The PDK used here is ASAP7 with modified .lib files: the timing, capacitance and power values were changed, while the .lef, .gds and wire RC files are unchanged. All results below are for the modified .lib, and differ from what the original PDK gives.

[config.mk]
export PLATFORM = asap7
export DESIGN_NAME = crypto1_keystream
export DESIGN_NICKNAME = d
export VERILOG_FILES = /design/src/rtl/crypto1_pkg.sv /design/src/rtl/crypto1_filter.sv /design/src/rtl/crypto1_keystream.sv
export SDC_FILE = /design/constraint.sdc
export NUM_CORES = 1
export LEC_CHECK = 0
export BC_NLDM_LIB_FILES = /design/modified/asap7sc7p5t_AO_RVT_FF_nldm_211120.lib /design/modified/asap7sc7p5t_INVBUF_RVT_FF_nldm_220122.lib /design/modified/asap7sc7p5t_OA_RVT_FF_nldm_211120.lib /design/modified/asap7sc7p5t_SIMPLE_RVT_FF_nldm_211120.lib /design/modified/asap7sc7p5t_SEQ_RVT_FF_nldm_220123.lib
export BUFFER_PORTS_ARGS = -buffer_cell BUFx4_ASAP7_75t_R
export CELL_PAD_IN_SITES_DETAIL_PLACEMENT = 1
export CELL_PAD_IN_SITES_GLOBAL_PLACEMENT = 1
export CORE_ASPECT_RATIO = 0.75
export CORE_UTILIZATION = 42
export CORNER = BC
export CTS_CLUSTER_DIAMETER = 15
export DETAILED_ROUTE_END_ITERATION = 7
export GPL_TIMING_DRIVEN = 0
export PLACE_DENSITY = 0.9
export RECOVER_POWER = 25
export SKIP_LAST_GASP = 1
export SLEW_MARGIN = 10
export SYNTH_ARGS = -nofsm -noshare
export SYNTH_HDL_FRONTEND = slang
export SYNTH_SLANG_ARGS = --single-unit
[constraint.sdc]
# times in ps, capacitances in fF
create_clock -name CLK -period 360 [get_ports CLK]
set_input_delay 54 -clock CLK [delete_from_list [all_inputs] [get_ports CLK]]
set_output_delay 54 -clock CLK [all_outputs]
set_load 5 [all_outputs]
[src/rtl/crypto1_pkg.sv]
// Shared Crypto-1 constants: filter lookup tables, LFSR feedback taps and FSM state type.
package crypto1_pkg;

  localparam logic [15:0] FA_LUT = 16'h9E98;
  localparam logic [15:0] FB_LUT = 16'hB48E;
  localparam logic [31:0] FC_LUT = 32'hEC57E80A;

  // Taps 0,5,9,10,12,14,15,17,19,24,25,27,29,35,39,41,42,43
  localparam logic [47:0] LFSR_TAPS = 48'h0E88_2B0A_D621;

  typedef enum logic [0:0] {
    StIdle,
    StRun
  } fsm_e;

endpackage

[src/rtl/crypto1_filter.sv]
// Combinational Crypto-1 nonlinear filter: 48-bit LFSR state to one keystream bit.
module crypto1_filter
  import crypto1_pkg::*;
(
  input  logic [47:0] state_i,
  output logic        bit_o
);

  logic [3:0] n0, n1, n2, n3, n4;
  logic [4:0] fc_idx;

  // Odd-indexed bits only; the first-listed bit of each nibble is its MSB
  assign n0 = {state_i[15], state_i[13], state_i[11], state_i[9]};
  assign n1 = {state_i[23], state_i[21], state_i[19], state_i[17]};
  assign n2 = {state_i[31], state_i[29], state_i[27], state_i[25]};
  assign n3 = {state_i[39], state_i[37], state_i[35], state_i[33]};
  assign n4 = {state_i[47], state_i[45], state_i[43], state_i[41]};

  assign fc_idx = {FB_LUT[n4], FA_LUT[n3], FB_LUT[n2], FB_LUT[n1], FA_LUT[n0]};
  assign bit_o  = FC_LUT[fc_idx];

endmodule

[src/rtl/crypto1_keystream.sv]
// Forward Crypto-1 keystream generator with valid/ready output stream.
// Optional nonce feed-in ports FEED_BIT/FEED_ENC are enabled by CRYPTO1_FEEDIN_EN.
module crypto1_keystream
  import crypto1_pkg::*;
#(
  parameter int unsigned CNT_W = 16
) (
  input  logic             CLK,
  input  logic             RESET,
  input  logic             LOAD,
  input  logic [47:0]      STATE_IN,
  input  logic [CNT_W-1:0] COUNT,
  output logic             KS_BIT,
  output logic             KS_VALID,
  input  logic             KS_READY,
  output logic             BUSY,
  output logic             DONE,
`ifdef CRYPTO1_FEEDIN_EN
  input  logic             FEED_BIT,
  input  logic             FEED_ENC,
`endif
  output logic [47:0]      STATE_OUT
);

  fsm_e             fsm_q;
  logic [47:0]      state_q;
  logic [47:0]      shift_d;
  logic [CNT_W-1:0] ctr_q;
  logic             valid_q;
  logic             busy_q;
  logic             done_q;
  logic             ks_bit;
  logic             fb;
  logic             fb_in;

  crypto1_filter u_filter (
    .state_i (state_q),
    .bit_o   (ks_bit)
  );

  assign fb = ^(state_q & LFSR_TAPS);

`ifdef CRYPTO1_FEEDIN_EN
  assign fb_in = fb ^ FEED_BIT ^ (FEED_ENC & ks_bit);
`else
  assign fb_in = fb;
`endif

  assign shift_d = {fb_in, state_q[47:1]};

  // LOAD has priority over a same-cycle handshake: the offered bit is dropped
  always_ff @(posedge CLK) begin
    if (RESET) begin
      fsm_q   <= StIdle;
      state_q <= '0;
      ctr_q   <= '0;
      valid_q <= 1'b0;
      busy_q  <= 1'b0;
      done_q  <= 1'b0;
    end else begin
      done_q <= 1'b0;
      if (LOAD) begin
        state_q <= STATE_IN;
        ctr_q   <= COUNT;
        if (COUNT != '0) begin
          fsm_q   <= StRun;
          valid_q <= 1'b1;
          busy_q  <= 1'b1;
        end else begin
          fsm_q   <= StIdle;
          valid_q <= 1'b0;
          busy_q  <= 1'b0;
          done_q  <= 1'b1;
        end
      end else begin
        unique case (fsm_q)
          StIdle: ;
          StRun: begin
            if (KS_READY) begin
              state_q <= shift_d;
              ctr_q   <= ctr_q - CNT_W'(1);
              if (ctr_q == CNT_W'(1)) begin
                fsm_q   <= StIdle;
                valid_q <= 1'b0;
                busy_q  <= 1'b0;
                done_q  <= 1'b1;
              end
            end
          end
          default: fsm_q <= StIdle;
        endcase
      end
    end
  end

  assign KS_BIT    = ks_bit;
  assign KS_VALID  = valid_q;
  assign BUSY      = busy_q;
  assign DONE      = done_q;
  assign STATE_OUT = state_q;

endmodule

[asap7_excerpts/config.mk]
# Excerpt of asap7/config.mk
# The design's config.mk overrides what is set with ?=.
export DONT_USE_CELLS          = *x1p*_ASAP7* *xp*_ASAP7*
export DONT_USE_CELLS          += SDF* ICG*
export IO_PLACER_H             ?= M4
export IO_PLACER_V             ?= M5
export MIN_ROUTING_LAYER       ?= M2
export MIN_CLK_ROUTING_LAYER   ?= M4
export MAX_ROUTING_LAYER       ?= M7
[asap7_excerpts/tech.lef]
# Excerpt of asap7/lef/asap7_tech_1x_201209.lef
LAYER M2
  TYPE ROUTING ;
  DIRECTION HORIZONTAL ;
  WIDTH 0.018 ;
  PITCH 0.045 0.036 ;
END M2
LAYER M3
  TYPE ROUTING ;
  DIRECTION VERTICAL ;
  PITCH 0.036 ;
  WIDTH 0.018 ;
END M3
LAYER M4
  TYPE ROUTING ;
  DIRECTION HORIZONTAL ;
  PITCH 0.048 ;
  WIDTH 0.024 ;
END M4
LAYER M5
  TYPE ROUTING ;
  DIRECTION VERTICAL ;
  PITCH 0.048 ;
  WIDTH 0.024 ;
END M5
LAYER M6
  TYPE ROUTING ;
  DIRECTION HORIZONTAL ;
  PITCH 0.064 ;
  WIDTH 0.032 ;
END M6
LAYER M7
  TYPE ROUTING ;
  DIRECTION VERTICAL ;
  PITCH 0.064 ;
  WIDTH 0.032 ;
  TYPE ROUTING ;
  DIRECTION VERTICAL ;
END M7
# Excerpt of asap7/lef/asap7sc7p5t_28_R_1x_220121a.lef
SITE asap7sc7p5t
  CLASS CORE ;
  SIZE 0.054 BY 0.270 ;
END asap7sc7p5t
[asap7_excerpts/setRC.tcl]
# Excerpt of asap7/setRC.tcl
# kohm/um and fF/um, for estimates until the routed wires are extracted.
set_layer_rc -layer M2 -resistance 4.62311E-02 -capacitance 1.84542E-01
set_layer_rc -layer M3 -resistance 3.63251E-02 -capacitance 1.53955E-01
set_layer_rc -layer M4 -resistance 2.03083E-02 -capacitance 1.89434E-01
set_layer_rc -layer M5 -resistance 1.93005E-02 -capacitance 1.71593E-01
set_layer_rc -layer M6 -resistance 1.18619E-02 -capacitance 1.76146E-01
set_layer_rc -layer M7 -resistance 1.25311E-02 -capacitance 1.47030E-01
set_wire_rc -signal -resistance 3.23151E-02 -capacitance 1.73323E-01
set_wire_rc -clock -resistance 5.13971E-02 -capacitance 1.44549E-01
[asap7_excerpts/modified/cells.lib]
/* Modified .lib (not the original ASAP7 values) */
/* An excerpt, not the whole library; the values are the modified ones that the flow read. Cells:
   for some kinds of gate, the type with the most total area after synthesis of run 1. Some cells of
   the worst setup path after synthesis of run 1 are included. Delay tables are given for some arcs
   of that path, cut to the rows and columns near its slews and loads. Of an arc's conditions, only
   those that set its delay on the path are kept. Further tables are examples, with their first few
   index points only. Units and nominal conditions, the same in each file, are given once.
   Everything else is left out. */
/* /design/modified/asap7sc7p5t_AO_RVT_FF_nldm_211120.lib (modified) */
library (asap7sc7p5t_AO_RVT_FF_nldm_211120) {
  delay_model : table_lookup;
  capacitive_load_unit (1,ff);
  leakage_power_unit : "1pW";
  time_unit : "1ps";
  voltage_unit : "1V";
  nom_voltage : 0.77;
  lu_table_template (delay_template_7x7_x1) {
    variable_1 : input_net_transition;
    variable_2 : total_output_net_capacitance;
  }
  power_lut_template (power_template_7x7_x1) {
    variable_1 : input_transition_time;
    variable_2 : total_output_net_capacitance;
  }
  cell (AO21x1_ASAP7_75t_R) {
    area : 0.08748;
    leakage_power () {
      value : 120.562;
    }
    pin (Y) {
      direction : output;
      function : "(A1 * A2) + (B)";
      internal_power () {
        related_pin : "B";
        when : "(!A1 * !A2)";
        rise_power (power_template_7x7_x1) {
          index_1 ("5, 10");
          index_2 ("0.72, 1.44, 2.88");
          values ( \
            "0.0996504, 0.104338, 0.108404", \
            "0.0948656, 0.0987232, 0.102931" \
          );
        }
      }
    }
    pin (A1) {
      direction : input;
      capacitance : 0.79981;
    }
    pin (A2) {
      direction : input;
      capacitance : 0.818083;
    }
    pin (B) {
      direction : input;
      capacitance : 0.818457;
    }
  }
  cell (AOI211x1_ASAP7_75t_R) {
    area : 0.17496;
    pin (Y) {
      direction : output;
      function : "(!A1 * !B * !C) + (!A2 * !B * !C)";
      timing () {
        related_pin : "B";
        timing_sense : negative_unate;
        timing_type : combinational;
        when : "(!A1 * A2 * !C)";
        cell_fall (delay_template_7x7_x1) {
          index_1 ("10, 20, 40");
          index_2 ("0.72, 1.44, 2.88");
          values ( \
            "15.2166, 18.5385, 24.9666", \
            "19.5396, 23.7542, 31.0264", \
            "25.2734, 30.9205, 40.445" \
          );
        }
      }
    }
    pin (A1) {
      direction : input;
      capacitance : 1.18134;
    }
    pin (A2) {
      direction : input;
      capacitance : 1.28613;
    }
    pin (B) {
      direction : input;
      capacitance : 1.25784;
    }
    pin (C) {
      direction : input;
      capacitance : 1.36699;
    }
  }
}
/* /design/modified/asap7sc7p5t_INVBUF_RVT_FF_nldm_220122.lib (modified) */
library (asap7sc7p5t_INVBUF_RVT_FF_nldm_211120) {
  lu_table_template (delay_template_7x7_x1) {
    variable_1 : input_net_transition;
    variable_2 : total_output_net_capacitance;
  }
  cell (BUFx12f_ASAP7_75t_R) {
    area : 0.26244;
    pin (Y) {
      direction : output;
      function : "A";
      timing () {
        related_pin : "A";
        timing_sense : positive_unate;
        timing_type : combinational;
        cell_rise (delay_template_7x7_x1) {
          index_1 ("20, 40");
          index_2 ("5.76, 11.52");
          values ( \
            "25.8764, 28.9542", \
            "31.4688, 34.5978" \
          );
        }
      }
    }
    pin (A) {
      direction : input;
      capacitance : 3.30422;
    }
  }
  cell (BUFx2_ASAP7_75t_R) {
    area : 0.0729;
    leakage_power () {
      value : 104.374;
    }
    pin (Y) {
      direction : output;
      function : "A";
    }
    pin (A) {
      direction : input;
      capacitance : 0.732843;
    }
  }
  cell (INVx1_ASAP7_75t_R) {
    area : 0.04374;
    leakage_power () {
      value : 37.8348;
    }
    pin (Y) {
      direction : output;
      function : "!A";
    }
    pin (A) {
      direction : input;
      capacitance : 0.676879;
    }
  }
  cell (INVx4_ASAP7_75t_R) {
    area : 0.08748;
    pin (Y) {
      direction : output;
      function : "!A";
      timing () {
        related_pin : "A";
        timing_sense : negative_unate;
        timing_type : combinational;
        cell_rise (delay_template_7x7_x1) {
          index_1 ("40, 80");
          index_2 ("2.88, 5.76, 11.52, 23.04");
          values ( \
            "12.8623, 17.4476, 24.6566, 35.5468", \
            "17.2395, 23.5016, 33.069, 47.6159" \
          );
        }
      }
    }
    pin (A) {
      direction : input;
      capacitance : 2.56737;
    }
  }
}
/* /design/modified/asap7sc7p5t_OA_RVT_FF_nldm_211120.lib (modified) */
library (asap7sc7p5t_OA_RVT_FF_nldm_211120) {
  lu_table_template (delay_template_7x7_x1) {
    variable_1 : input_net_transition;
    variable_2 : total_output_net_capacitance;
  }
  cell (OA211x2_ASAP7_75t_R) {
    area : 0.11664;
    leakage_power () {
      value : 106.574;
    }
    pin (Y) {
      direction : output;
      function : "(A1 * B * C) + (A2 * B * C)";
      timing () {
        related_pin : "A2";
        timing_sense : positive_unate;
        timing_type : combinational;
        cell_fall (delay_template_7x7_x1) {
          index_1 ("20, 40");
          index_2 ("1.44, 2.88");
          values ( \
            "36.4649, 40.2822", \
            "44.1891, 47.9752" \
          );
        }
      }
    }
    pin (A1) {
      direction : input;
      capacitance : 0.481638;
    }
    pin (A2) {
      direction : input;
      capacitance : 0.507673;
    }
    pin (B) {
      direction : input;
      capacitance : 0.388945;
    }
    pin (C) {
      direction : input;
      capacitance : 0.398062;
    }
  }
}
/* /design/modified/asap7sc7p5t_SIMPLE_RVT_FF_nldm_211120.lib (modified) */
library (asap7sc7p5t_SIMPLE_RVT_FF_nldm_250407) {
  lu_table_template (delay_template_7x7) {
    variable_1 : input_net_transition;
    variable_2 : total_output_net_capacitance;
  }
  power_lut_template (power_template_7x7) {
    variable_1 : input_transition_time;
    variable_2 : total_output_net_capacitance;
  }
  cell (AND2x2_ASAP7_75t_R) {
    area : 0.08748;
    cell_leakage_power : 102.356;
    leakage_power () {
      value : 102.356;
    }
    pin (Y) {
      direction : output;
      function : "(A * B)";
      timing () {
        related_pin : "B";
        timing_sense : positive_unate;
        timing_type : combinational;
        cell_fall (delay_template_7x7) {
          index_1 ("10, 20");
          index_2 ("1.44, 2.88");
          values ( \
            "19.6201, 22.4468", \
            "23.6497, 26.4571" \
          );
        }
      }
      internal_power () {
        related_pin : "B";
        rise_power (power_template_7x7) {
          index_1 ("5, 10, 20");
          index_2 ("1.44, 2.88, 5.76");
          values ( \
            "0.479303, 0.495309, 0.510715", \
            "0.472056, 0.486046, 0.503011", \
            "0.462935, 0.471589, 0.48976" \
          );
        }
      }
    }
    pin (A) {
      direction : input;
      capacitance : 0.52594;
    }
    pin (B) {
      direction : input;
      capacitance : 0.53662;
    }
  }
  cell (NAND2x1_ASAP7_75t_R) {
    area : 0.08748;
    cell_leakage_power : 70.1019;
    leakage_power () {
      value : 70.1019;
    }
    pin (Y) {
      direction : output;
      function : "(!A) + (!B)";
      timing () {
        related_pin : "A";
        timing_sense : negative_unate;
        timing_type : combinational;
        cell_rise (delay_template_7x7) {
          index_1 ("5, 10, 20");
          index_2 ("0.72, 1.44");
          values ( \
            "10.0039, 12.5868", \
            "12.1182, 14.7166", \
            "15.8596, 18.9513" \
          );
        }
      }
    }
    pin (A) {
      direction : input;
      capacitance : 1.30557;
    }
    pin (B) {
      direction : input;
      capacitance : 1.30747;
    }
  }
  cell (NOR2x1_ASAP7_75t_R) {
    area : 0.08748;
    cell_leakage_power : 72.9379;
    leakage_power () {
      value : 72.9379;
    }
    pin (Y) {
      direction : output;
      function : "(!A * !B)";
      timing () {
        related_pin : "A";
        timing_sense : negative_unate;
        timing_type : combinational;
        cell_rise (delay_template_7x7) {
          index_1 ("5, 10");
          index_2 ("0.72, 1.44");
          values ( \
            "12.4246, 15.8838", \
            "14.6563, 18.226" \
          );
        }
      }
    }
    pin (A) {
      direction : input;
      capacitance : 1.32912;
    }
    pin (B) {
      direction : input;
      capacitance : 1.34711;
    }
  }
  cell (OR3x1_ASAP7_75t_R) {
    area : 0.08748;
    cell_leakage_power : 99.0171;
    leakage_power () {
      value : 99.0171;
    }
    pin (Y) {
      direction : output;
      function : "(A) + (B) + (C)";
      timing () {
        related_pin : "A";
        timing_sense : positive_unate;
        timing_type : combinational;
        cell_fall (delay_template_7x7) {
          index_1 ("10, 20, 40");
          index_2 ("0.72, 1.44");
          values ( \
            "34.9997, 39.6494", \
            "40.1838, 44.8297", \
            "48.2904, 53.0939" \
          );
        }
      }
    }
    pin (A) {
      direction : input;
      capacitance : 0.823656;
    }
    pin (B) {
      direction : input;
      capacitance : 0.772616;
    }
    pin (C) {
      direction : input;
      capacitance : 0.814298;
    }
  }
  cell (XNOR2x2_ASAP7_75t_R) {
    area : 0.16038;
    cell_leakage_power : 131.21;
    leakage_power () {
      value : 131.21;
    }
    pin (Y) {
      direction : output;
      function : "(A * B) + (!A * !B)";
      timing () {
        related_pin : "A";
        timing_sense : non_unate;
        timing_type : combinational;
        cell_rise (delay_template_7x7) {
          index_1 ("5, 10, 20");
          index_2 ("1.44, 2.88, 5.76");
          values ( \
            "31.725, 35.1941, 41.4225", \
            "33.4928, 36.9702, 43.1922", \
            "36.5867, 40.0597, 46.2978" \
          );
        }
      }
    }
    pin (A) {
      direction : input;
      capacitance : 1.01731;
    }
    pin (B) {
      direction : input;
      capacitance : 0.95348;
    }
  }
}
/* /design/modified/asap7sc7p5t_SEQ_RVT_FF_nldm_220123.lib (modified) */
library (asap7sc7p5t_SEQ_RVT_FF_nldm_220123) {
  lu_table_template (delay_template_7x7) {
    variable_1 : input_net_transition;
    variable_2 : total_output_net_capacitance;
  }
  power_lut_template (passive_power_template_7x1) {
    variable_1 : input_transition_time;
  }
  cell (DFFHQNx1_ASAP7_75t_R) {
    area : 0.2916;
    leakage_power () {
      value : 251.666;
    }
    pin (QN) {
      direction : output;
      function : "IQN";
      timing () {
        related_pin : "CLK";
        timing_sense : non_unate;
        timing_type : rising_edge;
        cell_fall (delay_template_7x7) {
          index_1 ("5, 10");
          index_2 ("5.76, 11.52");
          values ( \
            "50.4255, 65.2031", \
            "51.954, 66.7169" \
          );
        }
      }
    }
    pin (CLK) {
      direction : input;
      capacitance : 0.574211;
      internal_power () {
        when : "(!D * !QN)";
        fall_power (passive_power_template_7x1) {
          index_1 ("5, 10, 20");
          values ( \
            "0.554753, 0.550275, 0.54629" \
          );
        }
      }
    }
    pin (D) {
      direction : input;
      capacitance : 0.683485;
    }
    ff (IQN,IQNN) {
      clocked_on : "CLK";
      next_state : "!D";
    }
  }
}
# results with the modified .lib
Cells and area after synthesis of run 1, for the excerpt's cell types
cells by type
  cell type                      number  total area (µm²)
  DFFHQNx1                       72      20.995
  AO21x1                         82      7.173
  AND2x2                         48      4.199
  OA211x2                        36      4.199
  NAND2x1                        33      2.887
  XNOR2x2                        17      2.726
  INVx1                          55      2.406
  BUFx2                          29      2.114
  NOR2x1                         22      1.925
  OR3x1                          15      1.312
  AOI211x1                       2       0.350
  BUFx12f                        1       0.262
  INVx4                          1       0.087
  types not in the excerpt (23)  121     13.793
  all cells                      534     64.429

Cell delays on the worst setup path before layout of run 1
No wires, ideal clock.

start of the path
  path type = register to register
  launch clock arrival = 0.0 ps

arc by arc
  cell type  arc      edge in and out  input transition (ps)  load (fF)  arc delay (ps)  arrival at the output (ps)
  DFFHQNx1   CLK->QN  rise->fall       0.0                    7.69       53.8            53.8
  INVx4      A->Y     fall->rise       47.1                   7.29       20.5            74.4
  BUFx12f    A->Y     rise->rise       25.4                   7.08       28.1            102.5
  AND3x1     A->Y     rise->rise       13.6                   1.24       25.3            127.8
  AOI211x1   B->Y     rise->fall       15.3                   0.82       18.1            145.8
  AO21x2     B->Y     fall->fall       43.8                   2.92       53.6            199.5
  OA211x2    A2->Y    fall->fall       23.6                   0.82       36.2            235.7
  OR3x1      A->Y     fall->fall       13.3                   0.54       35.5            271.2
  AND2x2     B->Y     fall->fall       15.1                   0.68       20.2            291.4

at the end point
  data arrival time = 291.4 ps
  required time = 351.5 ps
  setup slack = 60.1 ps

# results with the modified .lib
==> results of run 1 <==
==> layout make-up <==
| type | instances | area [µm²] |
|---|---|---|
| Timing Repair Buffer | 118 | 12.04 |
| Inverter | 58 | 2.624 |
| Clock inverter | 3 | 0.1750 |
| Sequential cell | 72 | 21.00 |
| Fill cell | 1094 | 69.65 |
| Buffer | 40 | 3.135 |
| Multi-Input combinational cell | 364 | 37.49 |
| Clock buffer | 13 | 1.735 |
| Tap cell | 78 | 2.274 |
==> cell families (layout without fill, tap and decap cells) <==
| group | after synthesis | in the layout | synth area share [%] |
|---|---|---|---|
| buffers and inverters | 98 | 232 | 9.233 |
| xor gates and xnor gates | 28 | 28 | 7.038 |
| AOI/OAI and AO/OA | 175 | 175 | 28.69 |
| DFF | 72 | 72 | 32.59 |
| and+or+nand+nor | 161 | 161 | 22.45 |
==> per-stage QoR <==
stage	total power [mW]	util (%)	instances	area (µm²)
CTS	0.7918	53.67	745	80.57
global placement	0.5466	52.39	729	78.64
global route	0.8116	53.60	746	80.47
finish	0.7912	53.60	746	80.47
detailed placement	0.5513	52.39	729	78.64
floorplan	0.4697	-	534	64.43
==> repair_timing <==
item,CTS,global route
gates cloned,0,0
pin swaps,0,2
resized for setup,1,1
setup buffers,0,1
setup endpoints to repair,1,1
hold endpoints to repair,0,0
==> routing by layer <==
| layer | track usage [%] | wire (µm) | vias to the layer above |
|---|---|---|---|
| M3 | 20.68 | 825 | 359 |
| M4 | 3.498 | 225 | 55 |
| M5 | 2.329 | 47 | 2 |
| M7 | 0 | 0 | - |
| M2 | 25.46 | 723 | 2944 |
| M6 | 0 | 0 | 0 |
| M1 | - | - | 2057 |
==> worst reg2reg max path, stage delays in order, from the launching register on <==
cell and delay [ps]:
DFFHQNx1_ASAP7_75t_R 66, INVx4_ASAP7_75t_R 21, BUFx2_ASAP7_75t_R 49, BUFx4f_ASAP7_75t_R 45, AND3x1_ASAP7_75t_R 33, AO21x1_ASAP7_75t_R 32
OAI21x1_ASAP7_75t_R 19, OA211x2_ASAP7_75t_R 40, NOR2x1_ASAP7_75t_R 15, OA21x2_ASAP7_75t_R 25
==> registers in the layout, indices dropped and copies added (netlist names) <==
register / cells
BUSY: 1
DONE: 1
STATE_OUT: 48
ctr_q: 16
fsm_q: 1
u_filter.fc_idx: 5
==> layout by cell type (no fill, tap or decap), drive strengths merged <==
master	count
BUF	171
AO21	83
DFFHQN	72
INV	61
AND2	48
OA211	36
NAND2	34
OA21	26
AND3	24
NOR2	23
XNOR2	20
OR3	15
AOI21	11
AND4	9
XOR2	8
OAI21	7
OA31	6
OR4	3
AOI211	2
OR2	2
AND5	2
AO22	1
AO32	1
AOI221	1
OR5	1
AOI22	1
==> power by group through the flow <==
| stage | logic [mW] | clock network [mW] | registers [mW] |
|---|---|---|---|
| 2_1_floorplan | 0.200 | 0 | 0.270 |
| 3_5_place_dp | 0.279 | 0 | 0.273 |
| 6_report | 0.279 | 0.247 | 0.265 |
| 3_3_place_gp | 0.275 | 0 | 0.272 |
| 4_1_cts | 0.280 | 0.247 | 0.264 |
| 5_1_grt | 0.290 | 0.256 | 0.266 |
==> worst max-delay path by stage <==
stage,endpoint,slack (ps),cells past startpoint
floorplan,u_filter.fc_idx[2],60,8
global placement,ctr_q[15],15,8
detailed placement,u_filter.fc_idx[1],12,9
CTS,KS_BIT,0.5,5
global route,KS_BIT,-1,5
finish,u_filter.fc_idx[1],4,9
==> report_table.html, run 1 <==
<table>
<tr><th>Metric</th><th>Value</th></tr>
<tr><th colspan="2">Yosys</th></tr>
<tr><td>Most frequent cell after synthesis</td><td>AO21x1_ASAP7_75t_R</td></tr>
<tr><td>Synth cell types</td><td>36</td></tr>
<tr><td>Post-Synthesis Cell Area</td><td>64.43 µm²</td></tr>
<tr><td>Number of standard cells after synthesis</td><td>~530</td></tr>
<tr><td>Part of the Yosys area used for sequential elements</td><td>approximately 33%</td></tr>
<tr><td>Post-synth ARST share</td><td>0%</td></tr>
<tr><td>Post-synthesis average cell area</td><td>0.1207 µm²</td></tr>
<tr><td>Post-synth top flop</td><td>DFFHQNx1_ASAP7_75t_R</td></tr>
<tr><td>Yosys warns</td><td>1</td></tr>
<tr><td>Cell types occupying the most area after synthesis</td><td>DFFHQNx1_ASAP7_75t_R (33%), AO21x1_ASAP7_75t_R (11%), AND2x2_ASAP7_75t_R (6.5%)</td></tr>
<tr><td>Nets in the synthesized netlist</td><td>602</td></tr>
<tr><td>Cell taking the most area after synthesis</td><td>DFFHQNx1_ASAP7_75t_R</td></tr>
<tr><td>Area share of the leading cell type in the synthesized netlist</td><td>around a third</td></tr>
<tr><td>Post-synthesis sequential element count</td><td>72</td></tr>
<tr><td>Top post-synthesis cells by count</td><td>AO21x1_ASAP7_75t_R (82), DFFHQNx1_ASAP7_75t_R (72), INVx1_ASAP7_75t_R (55)</td></tr>
<tr><th colspan="2">Floorplanning</th></tr>
<tr><td>Chip height</td><td>12.73 µm</td></tr>
<tr><td>Die width</td><td>16.30 µm</td></tr>
<tr><td>Number of placement rows</td><td>39</td></tr>
<tr><td>CORE AREA</td><td>roughly 150 µm²</td></tr>
<tr><td>Ports</td><td>120</td></tr>
<tr><td>Initial core utilization</td><td>42.92%</td></tr>
<tr><td>Die footprint</td><td>207.4 µm²</td></tr>
<tr><th colspan="2">Critical path</th></tr>
<tr><td>Critical Path Slowest Stage Cell</td><td>DFFHQNx1_ASAP7_75t_R</td></tr>
<tr><td>Startpoint of the most critical register-to-register path</td><td>fsm_q</td></tr>
<tr><td>R2r setup slk</td><td>roughly 3.7 ps</td></tr>
<tr><td>Crit path required time</td><td>434 ps</td></tr>
<tr><td>Worst setup path startpoint</td><td>fsm_q</td></tr>
<tr><td>Cell Chain, Critical Path</td><td>INVx4 -&gt; BUFx2 -&gt; BUFx4f -&gt; AND3x1 -&gt; AO21x1 -&gt; OAI21x1 -&gt; OA211x2 -&gt; NOR2x1 -&gt; OA21x2</td></tr>
<tr><td>Startpoint types</td><td>flop</td></tr>
<tr><td>Count of buffering cells on the critical path with inverters included</td><td>3</td></tr>
<tr><td>Endpoint arrival time on the critical path</td><td>431 ps</td></tr>
<tr><td>Critical Path Sink Type</td><td>flop</td></tr>
<tr><td>Number of cells on the worst reg-to-reg path</td><td>9</td></tr>
<tr><td>Maximum fanout along the worst path</td><td>10</td></tr>
<tr><td>Biggest cell delay along the critical path</td><td>66 ps</td></tr>
<tr><td>Cell family contributing the most delay on the critical path</td><td>compound AO/OA/AOI/OAI gates</td></tr>
<tr><td>Capture point of the worst reg-to-reg path</td><td>u_filter.fc_idx[1]</td></tr>
<tr><td>Classification of the worst setup path</td><td>flop to flop</td></tr>
<tr><th colspan="2">Placed design</th></tr>
<tr><td>Detailed Place HPWL</td><td>~1400 µm</td></tr>
<tr><td>Setup slack at placement</td><td>12.29 ps</td></tr>
<tr><td>GPL Wtd Cong</td><td>0.5732</td></tr>
<tr><td># port buffers</td><td>117</td></tr>
<tr><th colspan="2">GRT</th></tr>
<tr><td>Number of global-route vias before repair</td><td>5,334</td></tr>
<tr><td>Gr ovfl total</td><td>0</td></tr>
<tr><td>Total global-route track usage</td><td>10.65%</td></tr>
<tr><td>Global-route wire length before repair</td><td>between 2000 and 3000 µm</td></tr>
<tr><td>Pin count of the biggest net entering global routing</td><td>12</td></tr>
<tr><th colspan="2">Cells and area</th></tr>
<tr><td>Number of nets in the final layout</td><td>731</td></tr>
<tr><td>Layout-stage area growth over the synthesis result</td><td>24.89%</td></tr>
<tr><td>Antenna fix cells</td><td>0</td></tr>
<tr><td>Share of cells above drive strength 1</td><td>48.20%</td></tr>
<tr><th colspan="2">Route</th></tr>
<tr><td>Count of nets left with antenna violations after detail routing</td><td>0</td></tr>
<tr><td>Via density</td><td>7.261</td></tr>
<tr><td>Mean routed wirelength per cell</td><td>2.442 µm</td></tr>
<tr><td>Detailed Routing Iterations Pass 1</td><td>4</td></tr>
<tr><td>Starting DRC count in detailed routing</td><td>75</td></tr>
<tr><td>Total via count in the routed design</td><td>about 5,400</td></tr>
<tr><td>Count of unresolved DRC violations after routing</td><td>0</td></tr>
<tr><td>Final WL</td><td>1822 µm</td></tr>
<tr><th colspan="2">Timing</th></tr>
<tr><td>Slew at the pin closest to its max-slew limit</td><td>88.37 ps</td></tr>
<tr><td>Total count of max-transition violations in the final report</td><td>0</td></tr>
<tr><td>Clock tree skew after final layout</td><td>4.720 ps</td></tr>
<tr><td>Final worst setup slack</td><td>3.706 ps</td></tr>
<tr><td>Unrepaired setup endpoints after global routing</td><td>yes</td></tr>
<tr><td>TNS Setup</td><td>0 ps</td></tr>
<tr><td>Final hold vios</td><td>0</td></tr>
<tr><td>Final Hold Slack</td><td>10.95 ps</td></tr>
<tr><td>Rel. slew slack</td><td>72.38%</td></tr>
<tr><td>Final setup violation count</td><td>0</td></tr>
<tr><td>Minimum period implied by the final worst setup slack</td><td>356.3 ps</td></tr>
<tr><td>Period Utilization, post-route</td><td>98.97%</td></tr>
<tr><td>Highest Clock Rate</td><td>between 2 and 3 GHz</td></tr>
<tr><th colspan="2">Clock network</th></tr>
<tr><td>Clk slew on worst S/H paths</td><td>30 ps</td></tr>
<tr><td>Clock tree from TritonCTS</td><td>done</td></tr>
<tr><td>TritonCTS Buffers</td><td>9</td></tr>
<tr><td>Hold bufs inserted after CTS</td><td>0</td></tr>
<tr><td>Maximum clock path buffer count</td><td>2</td></tr>
<tr><td>H-Tree Depth</td><td>3</td></tr>
<tr><td>Sink Count</td><td>approximately 70</td></tr>
<tr><td>Clock insertion delay at the later pin of the skew report</td><td>85 ps</td></tr>
<tr><td>Clock root cell</td><td>BUFx4_ASAP7_75t_R</td></tr>
<tr><th colspan="2">Status</th></tr>
<tr><td>Outcome</td><td>completed</td></tr>
<tr><th colspan="2">Power and ir drop</th></tr>
<tr><td>Total leakage power</td><td>~66 nW</td></tr>
<tr><td>Clock share of power</td><td>between 30% and 40%</td></tr>
<tr><td>Flop pwr share</td><td>33.4%</td></tr>
<tr><td>PwrDens</td><td>9832 nW/µm²</td></tr>
<tr><td>Sw Ratio</td><td>35.96%</td></tr>
<tr><td>Net load switching power</td><td>around 280 µW</td></tr>
<tr><td>Int Pwr</td><td>between 500 and 600 µW</td></tr>
<tr><td>Comb pwr share</td><td>35.3%</td></tr>
<tr><td>Maximum VDD drop</td><td>2.782 mV</td></tr>
<tr><th colspan="2">Min path</th></tr>
<tr><td>Critical hold path startpoint</td><td>COUNT[0]</td></tr>
<tr><td>Worst hold stages</td><td>3</td></tr>
<tr><td>Worst hold-check path type</td><td>primary input to flop</td></tr>
<tr><td>WHS Endpoint</td><td>ctr_q[0]</td></tr>
<tr><th colspan="2">Run</th></tr>
<tr><td>Number of violations of the max-capacitance limit</td><td>0</td></tr>
</table>
No activity file was read; power rests on OpenSTA's default activity.
==> inputs of run 2 (changes only) <==
--- a/config.mk
+++ b/config.mk
@@ -10,6 +10,7 @@
 export CELL_PAD_IN_SITES_DETAIL_PLACEMENT = 1
 export CELL_PAD_IN_SITES_GLOBAL_PLACEMENT = 1
 export CORE_ASPECT_RATIO = 0.75
+export CORE_MARGIN = 2
 export CORE_UTILIZATION = 42
 export CORNER = BC
 export CTS_CLUSTER_DIAMETER = 15
# results with the modified .lib
==> run 2 against run 1 <==
  * Sequential power barely moved
  * Critical path depth down 4
  * Via count fell by 1.0%
  * Clock-buffer cell count unchanged
  * Worst setup slack better by 2.4 ps
  * Power is 0.27% higher
  * Cell area up 0.18%
  * Combinational power about the same
  * Core utilization grew 0.30 points
  * First-iteration DRC count decreased by 2.7%
  * Sequential share of layout area hardly changed
  * Register-to-register slack better by 19 ps
  * Largest power group unchanged
==> report_table.html, run 2 (same netlist as run 1, synthesis figures left out) <==
<table>
<tr><th>Metric</th><th>Value</th></tr>
<tr><th colspan="2">Status</th></tr>
<tr><td>Outcome</td><td>completed</td></tr>
<tr><th colspan="2">Cells and area</th></tr>
<tr><td>Antenna fix cells</td><td>0</td></tr>
<tr><td>Post-route non-filler standard cell count</td><td>746</td></tr>
<tr><td>Max FFs per register</td><td>48</td></tr>
<tr><td>Share of cells above drive strength 1</td><td>48.20%</td></tr>
<tr><td>Highest-count cells in the layout ignoring fill and taps</td><td>BUFx4_ASAP7_75t_R (125), AO21x1_ASAP7_75t_R (82), DFFHQNx1_ASAP7_75t_R (72), INVx1_ASAP7_75t_R (56), AND2x2_ASAP7_75t_R (48)</td></tr>
<tr><td>Number of nets in the final layout</td><td>731</td></tr>
<tr><td>Most common library cell in the layout ignoring fill and taps</td><td>BUFx4_ASAP7_75t_R</td></tr>
<tr><td>Fraction of the core area covered by cells at the end of the flow</td><td>53.90%</td></tr>
<tr><td>Layout-stage area growth over the synthesis result</td><td>25.12%</td></tr>
<tr><th colspan="2">Placed design</th></tr>
<tr><td>GPL Wtd Cong</td><td>between 0.5 and 0.6</td></tr>
<tr><td># port buffers</td><td>117</td></tr>
<tr><td>Cells after DPL</td><td>729</td></tr>
<tr><td>Detailed Place HPWL</td><td>1555 µm</td></tr>
<tr><th colspan="2">GRT</th></tr>
<tr><td>Pin count of the biggest net entering global routing</td><td>12</td></tr>
<tr><td>Gr ovfl total</td><td>0</td></tr>
<tr><td>Global-route wire length before repair</td><td>just under 3000 µm</td></tr>
<tr><td>Number of global-route vias before repair</td><td>5,245</td></tr>
<tr><td>Total global-route track usage</td><td>under 10%</td></tr>
<tr><th colspan="2">Floorplanning</th></tr>
<tr><td>Number of placement rows</td><td>39</td></tr>
<tr><td>Initial core utilization</td><td>43.08%</td></tr>
<tr><td>Die width</td><td>between 15 and 20 µm</td></tr>
<tr><td>Chip height</td><td>14.73 µm</td></tr>
<tr><td>Ports</td><td>120</td></tr>
<tr><td>Die footprint</td><td>269.5 µm²</td></tr>
<tr><td>CORE AREA</td><td>around 150 µm²</td></tr>
<tr><th colspan="2">Critical path</th></tr>
<tr><td>Biggest cell delay along the critical path</td><td>50 ps</td></tr>
<tr><td>Classification of the worst setup path</td><td>flop to output port</td></tr>
<tr><td>Startpoint types</td><td>flop</td></tr>
<tr><td>Critical Path Slowest Stage Cell</td><td>AO32x1_ASAP7_75t_R</td></tr>
<tr><td>Endpoint arrival time on the critical path</td><td>300 ps</td></tr>
<tr><td>Count of buffering cells on the critical path with inverters included</td><td>2</td></tr>
<tr><td>Critical Path Sink Type</td><td>output port</td></tr>
<tr><td>Cell Chain, Critical Path</td><td>INVx2 -&gt; AO22x2 -&gt; AO32x1 -&gt; AOI21x1 -&gt; BUFx4f</td></tr>
<tr><td>Cell family contributing the most delay on the critical path</td><td>compound AO/OA/AOI/OAI gates</td></tr>
<tr><td>Maximum fanout along the worst path</td><td>2</td></tr>
<tr><td>Crit path required time</td><td>306 ps</td></tr>
<tr><th colspan="2">Power and ir drop</th></tr>
<tr><td>Clock share of power</td><td>slightly above 30%</td></tr>
<tr><td>PwrDens</td><td>9841 nW/µm²</td></tr>
<tr><td>Maximum VDD drop</td><td>2.492 mV</td></tr>
<tr><td>Net load switching power</td><td>about 290 µW</td></tr>
<tr><td>Flop pwr share</td><td>33.4%</td></tr>
<tr><td>Comb pwr share</td><td>35.4%</td></tr>
<tr><td>Total leakage power</td><td>between 60 and 70 nW</td></tr>
<tr><td>Int Pwr</td><td>507.7 µW</td></tr>
<tr><td>Sw Ratio</td><td>36.00%</td></tr>
<tr><th colspan="2">Clock network</th></tr>
<tr><td>Hold bufs inserted after CTS</td><td>0</td></tr>
<tr><td>Clock root cell</td><td>BUFx4_ASAP7_75t_R</td></tr>
<tr><td>H-Tree Depth</td><td>3</td></tr>
<tr><td>Clock insertion delay at the later pin of the skew report</td><td>86 ps</td></tr>
<tr><td>Sink Count</td><td>just over 70</td></tr>
<tr><td>Clock tree from TritonCTS</td><td>done</td></tr>
<tr><td>TritonCTS Buffers</td><td>9</td></tr>
<tr><td>Maximum clock path buffer count</td><td>2</td></tr>
<tr><td>Clk slew on worst S/H paths</td><td>slightly above 30 ps</td></tr>
<tr><th colspan="2">Min path</th></tr>
<tr><td>Worst hold-check path type</td><td>primary input to flop</td></tr>
<tr><th colspan="2">Timing</th></tr>
<tr><td>Minimum period implied by the final worst setup slack</td><td>353.9 ps</td></tr>
<tr><td>Final Hold Slack</td><td>approximately 12 ps</td></tr>
<tr><td>Final hold vios</td><td>0</td></tr>
<tr><td>Unrepaired setup endpoints after global routing</td><td>yes</td></tr>
<tr><td>Clock tree skew after final layout</td><td>5.305 ps</td></tr>
<tr><td>Rel. slew slack</td><td>72.65%</td></tr>
<tr><td>Highest Clock Rate</td><td>~2.8 GHz</td></tr>
<tr><td>Total count of max-transition violations in the final report</td><td>0</td></tr>
<tr><td>Slew at the pin closest to its max-slew limit</td><td>87.54 ps</td></tr>
<tr><td>Period Utilization, post-route</td><td>98.30%</td></tr>
<tr><td>Final setup violation count</td><td>0</td></tr>
<tr><th colspan="2">Route</th></tr>
<tr><td>Starting DRC count in detailed routing</td><td>73</td></tr>
<tr><td>Detailed Routing Iterations Pass 1</td><td>4</td></tr>
<tr><td>Mean routed wirelength per cell</td><td>about 2.6 µm</td></tr>
<tr><td>Count of nets left with antenna violations after detail routing</td><td>0</td></tr>
<tr><td>Final WL</td><td>1966 µm</td></tr>
<tr><td>Total via count in the routed design</td><td>about 5,400</td></tr>
<tr><td>Count of unresolved DRC violations after routing</td><td>0</td></tr>
<tr><td>Via density</td><td>between 7 and 8</td></tr>
<tr><th colspan="2">Run</th></tr>
<tr><td>Number of violations of the max-capacitance limit</td><td>0</td></tr>
</table>
==> run 2: cell count changes in the layout (fill, tap and decap cells not counted) <==
| cell | change |
|---|---|
| AO22x1_ASAP7_75t_R | -1 |
| AO22x2_ASAP7_75t_R | +1 |
| BUFx12f_ASAP7_75t_R | +1 |
| BUFx2_ASAP7_75t_R | -1 |
| NOR2x1_ASAP7_75t_R | +1 |
| NOR2x2_ASAP7_75t_R | -1 |
==> run 2: metrics by stage <==
| stage | setup slack [ps] | cell area (µm²) | power [mW] | TNS (ps) |
|---|---|---|---|---|
| after global routing | -4.140 | 80.61 | 0.8160 | -4.140 |
| after CTS | 0.2295 | 80.66 | 0.7953 | 0 |
| final | 6.108 | 80.61 | 0.7933 | 0 |
| after global placement | 15.48 | 78.64 | 0.5478 | 0 |
| after floorplan | 60.14 | 64.43 | 0.4697 | 0 |
| after detailed placement | 10.68 | 78.64 | 0.5521 | 0 |
==> run 2: final timing paths <==
kind / from / end / slack (ps) / depth (start not counted)
hold / removal: COUNT[0] / ctr_q[0] / 12 / 3
setup reg to reg: fsm_q / u_filter.fc_idx[1] / 22 / 8
hold reg to reg: ctr_q[6] / ctr_q[6] / 72 / 2
setup / recovery: u_filter.fc_idx[3] / KS_BIT / 6 / 5
==> run 2: layout make-up <==
class                   count  area, µm²
clock buffers              13      1.735
plain buffers              40      3.324
repair buffers            118      12.04
inverters                  58      2.624
flip-flops and latches     72      21.00
multi-input cells         364      37.44
fillers                  1087      68.93
well taps                  78      2.274
clock inverters             3     0.1750
==> run 2: repair_timing <==
| action | in CTS | in global routing |
|---|---|---|
| gates resized for setup | 1 | 2 |
| pin swaps | 1 | 2 |
| endpoints found under the setup margin | 1 | 1 |
| setup buffers | 1 | 0 |
==> run 2: worst reg2reg max path, stage by stage, from the launching register on <==
cell and delay (ps):
DFFHQNx1_ASAP7_75t_R 68, INVx4_ASAP7_75t_R 22, NAND2x2_ASAP7_75t_R 35, BUFx2_ASAP7_75t_R 54, AO21x1_ASAP7_75t_R 47, OAI21x1_ASAP7_75t_R 20
OA211x2_ASAP7_75t_R 41, NOR2x1_ASAP7_75t_R 16, OA21x2_ASAP7_75t_R 26
==> run 2: metal layers <==
layer	wire, µm	global-route usage (%)	share of wire, %	up-vias
M1	-	-	-	2058
M7	0	0	0	-
M6	0	0	0	0
M4	234	4.164	12	63
M5	74	2.490	3.8	0
M2	811	20.32	41	2884
M3	846	16.20	43	357
==> run 2: power by group through the flow <==
stage	sequential (mW)	combinational (mW)	clock, mW
3_5_place_dp	0.273	0.279	0
5_1_grt	0.266	0.291	0.258
3_3_place_gp	0.272	0.276	0
6_report	0.265	0.281	0.247
4_1_cts	0.264	0.282	0.249
2_1_floorplan	0.270	0.200	0
==> inputs of run 3 (changes only) <==
--- a/config.mk
+++ b/config.mk
@@ -13,6 +13,7 @@
 export CORE_MARGIN = 2
 export CORE_UTILIZATION = 42
 export CORNER = BC
+export CTS_BUF_LIST = BUFx4_ASAP7_75t_R BUFx8_ASAP7_75t_R BUFx16f_ASAP7_75t_R
 export CTS_CLUSTER_DIAMETER = 15
 export DETAILED_ROUTE_END_ITERATION = 7
 export GPL_TIMING_DRIVEN = 0
# results with the modified .lib
==> run 3 against run 2 <==
  * Critical path depth did not move
  * Largest power group unchanged
  * First-iteration DRC count down 1.4%
  * Core utilization down 0.21 points
  * Fmax shrank 0.29%
  * Critical path type unchanged
  * Combinational power barely moved
  * Power down 4.4%
  * Worst setup slack lost 1.0 ps
  * Register-to-register slack hardly changed
==> report_table.html, run 3 (same netlist as run 1, synthesis figures left out) <==
<table>
<tr><th>Metric</th><th>Value</th></tr>
<tr><th colspan="2">Status</th></tr>
<tr><td>Outcome</td><td>completed</td></tr>
<tr><th colspan="2">Clock network</th></tr>
<tr><td>Sink Count</td><td>between 70 and 80</td></tr>
<tr><td>H-Tree Depth</td><td>3</td></tr>
<tr><td>Maximum clock path buffer count</td><td>2</td></tr>
<tr><td>Clk slew on worst S/H paths</td><td>30 ps</td></tr>
<tr><td>Clock tree from TritonCTS</td><td>done</td></tr>
<tr><td>Clock insertion delay at the later pin of the skew report</td><td>a little under 90 ps</td></tr>
<tr><td>Clock root cell</td><td>BUFx4_ASAP7_75t_R</td></tr>
<tr><td>TritonCTS Buffers</td><td>9</td></tr>
<tr><td>Hold bufs inserted after CTS</td><td>0</td></tr>
<tr><th colspan="2">Floorplanning</th></tr>
<tr><td>Die width</td><td>18.30 µm</td></tr>
<tr><td>Ports</td><td>120</td></tr>
<tr><td>Number of placement rows</td><td>39</td></tr>
<tr><td>Chip height</td><td>14.73 µm</td></tr>
<tr><td>Die footprint</td><td>269.5 µm²</td></tr>
<tr><td>CORE AREA</td><td>149.5 µm²</td></tr>
<tr><td>Initial core utilization</td><td>43.08%</td></tr>
<tr><th colspan="2">Timing</th></tr>
<tr><td>Minimum period implied by the final worst setup slack</td><td>~350 ps</td></tr>
<tr><td>Slew at the pin closest to its max-slew limit</td><td>approximately 87 ps</td></tr>
<tr><td>Rel. slew slack</td><td>around 73%</td></tr>
<tr><td>Clock tree skew after final layout</td><td>4.928 ps</td></tr>
<tr><td>Unrepaired setup endpoints after global routing</td><td>yes</td></tr>
<tr><td>Period Utilization, post-route</td><td>between 90% and 100%</td></tr>
<tr><td>Final hold vios</td><td>0</td></tr>
<tr><td>Final worst setup slack</td><td>5.089 ps</td></tr>
<tr><td>Final setup violation count</td><td>0</td></tr>
<tr><td>Highest Clock Rate</td><td>approximately 2.8 GHz</td></tr>
<tr><td>Final Hold Slack</td><td>11.28 ps</td></tr>
<tr><td>Total count of max-transition violations in the final report</td><td>0</td></tr>
<tr><th colspan="2">Cells and area</th></tr>
<tr><td>Post-route non-filler standard cell count</td><td>746</td></tr>
<tr><td>Max FFs per register</td><td>48</td></tr>
<tr><td>Antenna fix cells</td><td>0</td></tr>
<tr><td>Most common library cell in the layout ignoring fill and taps</td><td>BUFx4_ASAP7_75t_R</td></tr>
<tr><td>Highest-count cells in the layout ignoring fill and taps</td><td>BUFx4_ASAP7_75t_R (125), AO21x1_ASAP7_75t_R (82), DFFHQNx1_ASAP7_75t_R (72), INVx1_ASAP7_75t_R (56), AND2x2_ASAP7_75t_R (48)</td></tr>
<tr><td>Share of cells above drive strength 1</td><td>roughly half</td></tr>
<tr><td>Fill cell count</td><td>between 1,000 and 1,500</td></tr>
<tr><td>Number of nets in the final layout</td><td>between 700 and 800</td></tr>
<tr><td>Layout-stage area growth over the synthesis result</td><td>24.62%</td></tr>
<tr><th colspan="2">Placed design</th></tr>
<tr><td>Detailed Place HPWL</td><td>between 1500 and 2000 µm</td></tr>
<tr><td># port buffers</td><td>117</td></tr>
<tr><td>GPL Wtd Cong</td><td>0.5625</td></tr>
<tr><td>Cells after DPL</td><td>729</td></tr>
<tr><td>Setup slack at placement</td><td>10.68 ps</td></tr>
<tr><th colspan="2">Power and ir drop</th></tr>
<tr><td>Post-layout total power</td><td>758.1 µW</td></tr>
<tr><td>PwrDens</td><td>approximately 9400 nW/µm²</td></tr>
<tr><td>Total leakage power</td><td>around 66 nW</td></tr>
<tr><td>Maximum VDD drop</td><td>2.469 mV</td></tr>
<tr><th colspan="2">Critical path</th></tr>
<tr><td>Classification of the worst setup path</td><td>flop to output port</td></tr>
<tr><td>Crit path required time</td><td>306 ps</td></tr>
<tr><td>Endpoint arrival time on the critical path</td><td>301 ps</td></tr>
<tr><td>Critical Path Sink Type</td><td>output port</td></tr>
<tr><td>Startpoint types</td><td>flop</td></tr>
<tr><td>Maximum fanout along the worst path</td><td>2</td></tr>
<tr><th colspan="2">Route</th></tr>
<tr><td>Detailed Routing Iterations Pass 1</td><td>4</td></tr>
<tr><td>Starting DRC count in detailed routing</td><td>72</td></tr>
<tr><td>Count of nets left with antenna violations after detail routing</td><td>0</td></tr>
<tr><td>Total via count in the routed design</td><td>5,417</td></tr>
<tr><td>Via density</td><td>7.261</td></tr>
<tr><td>Final WL</td><td>1969 µm</td></tr>
<tr><td>Count of unresolved DRC violations after routing</td><td>0</td></tr>
<tr><td>Mean routed wirelength per cell</td><td>~2.6 µm</td></tr>
<tr><th colspan="2">GRT</th></tr>
<tr><td>Gr ovfl total</td><td>0</td></tr>
<tr><td>Number of global-route vias before repair</td><td>5,234</td></tr>
<tr><td>Total global-route track usage</td><td>8.811%</td></tr>
<tr><td>Global-route wire length before repair</td><td>approximately 3000 µm</td></tr>
<tr><td>Pin count of the biggest net entering global routing</td><td>12</td></tr>
<tr><th colspan="2">Min path</th></tr>
<tr><td>Worst hold-check path type</td><td>primary input to flop</td></tr>
<tr><th colspan="2">Run</th></tr>
<tr><td>Number of violations of the max-capacitance limit</td><td>0</td></tr>
</table>
[run 3: stage by stage]
| step | util [%] | setup TNS, ps | cell area [µm²] |
|---|---|---|---|
| after floorplan | - | 0 | 64.43 |
| after global placement | 52.59 | 0 | 78.64 |
| after detailed placement | 52.59 | 0 | 78.64 |
| after CTS | 53.72 | 0 | 80.34 |
| after global routing | 53.69 | -4.315 | 80.29 |
| final | 53.69 | 0 | 80.29 |
[run 3: worst paths after layout]
check	start	endpoint	slack, ps	cells past startpoint
worst max register to register	fsm_q	STATE_OUT[12]	23	7
worst max-delay path	u_filter.fc_idx[3]	KS_BIT	5	5
worst min register to register	ctr_q[7]	ctr_q[7]	72	2
worst min-delay path	COUNT[11]	ctr_q[11]	11	2
[run 3: layout make-up]
| type | instances | area [µm²] | area share (%) |
|---|---|---|---|
| multi-input combinational | 364 | 37.44 | 46.63 |
| clock buffer | 11 | 1.268 | 1.580 |
| tap | 78 | 2.274 | 2.833 |
| timing repair buffer | 118 | 12.04 | 15.00 |
| clock inverter | 5 | 0.3208 | 0.3995 |
| sequential | 72 | 21.00 | 26.15 |
| buffer | 40 | 3.324 | 4.140 |
| inverter | 58 | 2.624 | 3.269 |
[run 3: critical path, cell delays in order (launching register included)]
cell                  delay (ps)
DFFHQNx1_ASAP7_75t_R          46
INVx2_ASAP7_75t_R              9
AO22x2_ASAP7_75t_R            37
AO32x1_ASAP7_75t_R            50
AOI21x1_ASAP7_75t_R           34
BUFx4f_ASAP7_75t_R            36
[run 3: report_power, final]
part | switching [mW] | internal, mW | total [mW]
Combinational | 0.146 | 0.135 | 0.281
Clock | 0.122 | 0.0901 | 0.212
Sequential | 0.0186 | 0.246 | 0.265
[run 3: metal layers]
metal | GRT usage (%) | up-vias | routed length [µm]
M7 | 0 | - | 0
M6 | 0 | 0 | 0
M5 | 2.261 | 0 | 70
M4 | 4.221 | 56 | 234
M3 | 16.21 | 357 | 848
M2 | 20.37 | 2946 | 816
M1 | - | 2058 | -
[run 3: what timing repair did]
action	4_1_cts	5_1_grt
pin swaps	1	2
resized for setup	1	2
setup endpoints to repair	1	1
setup buffers	1	0
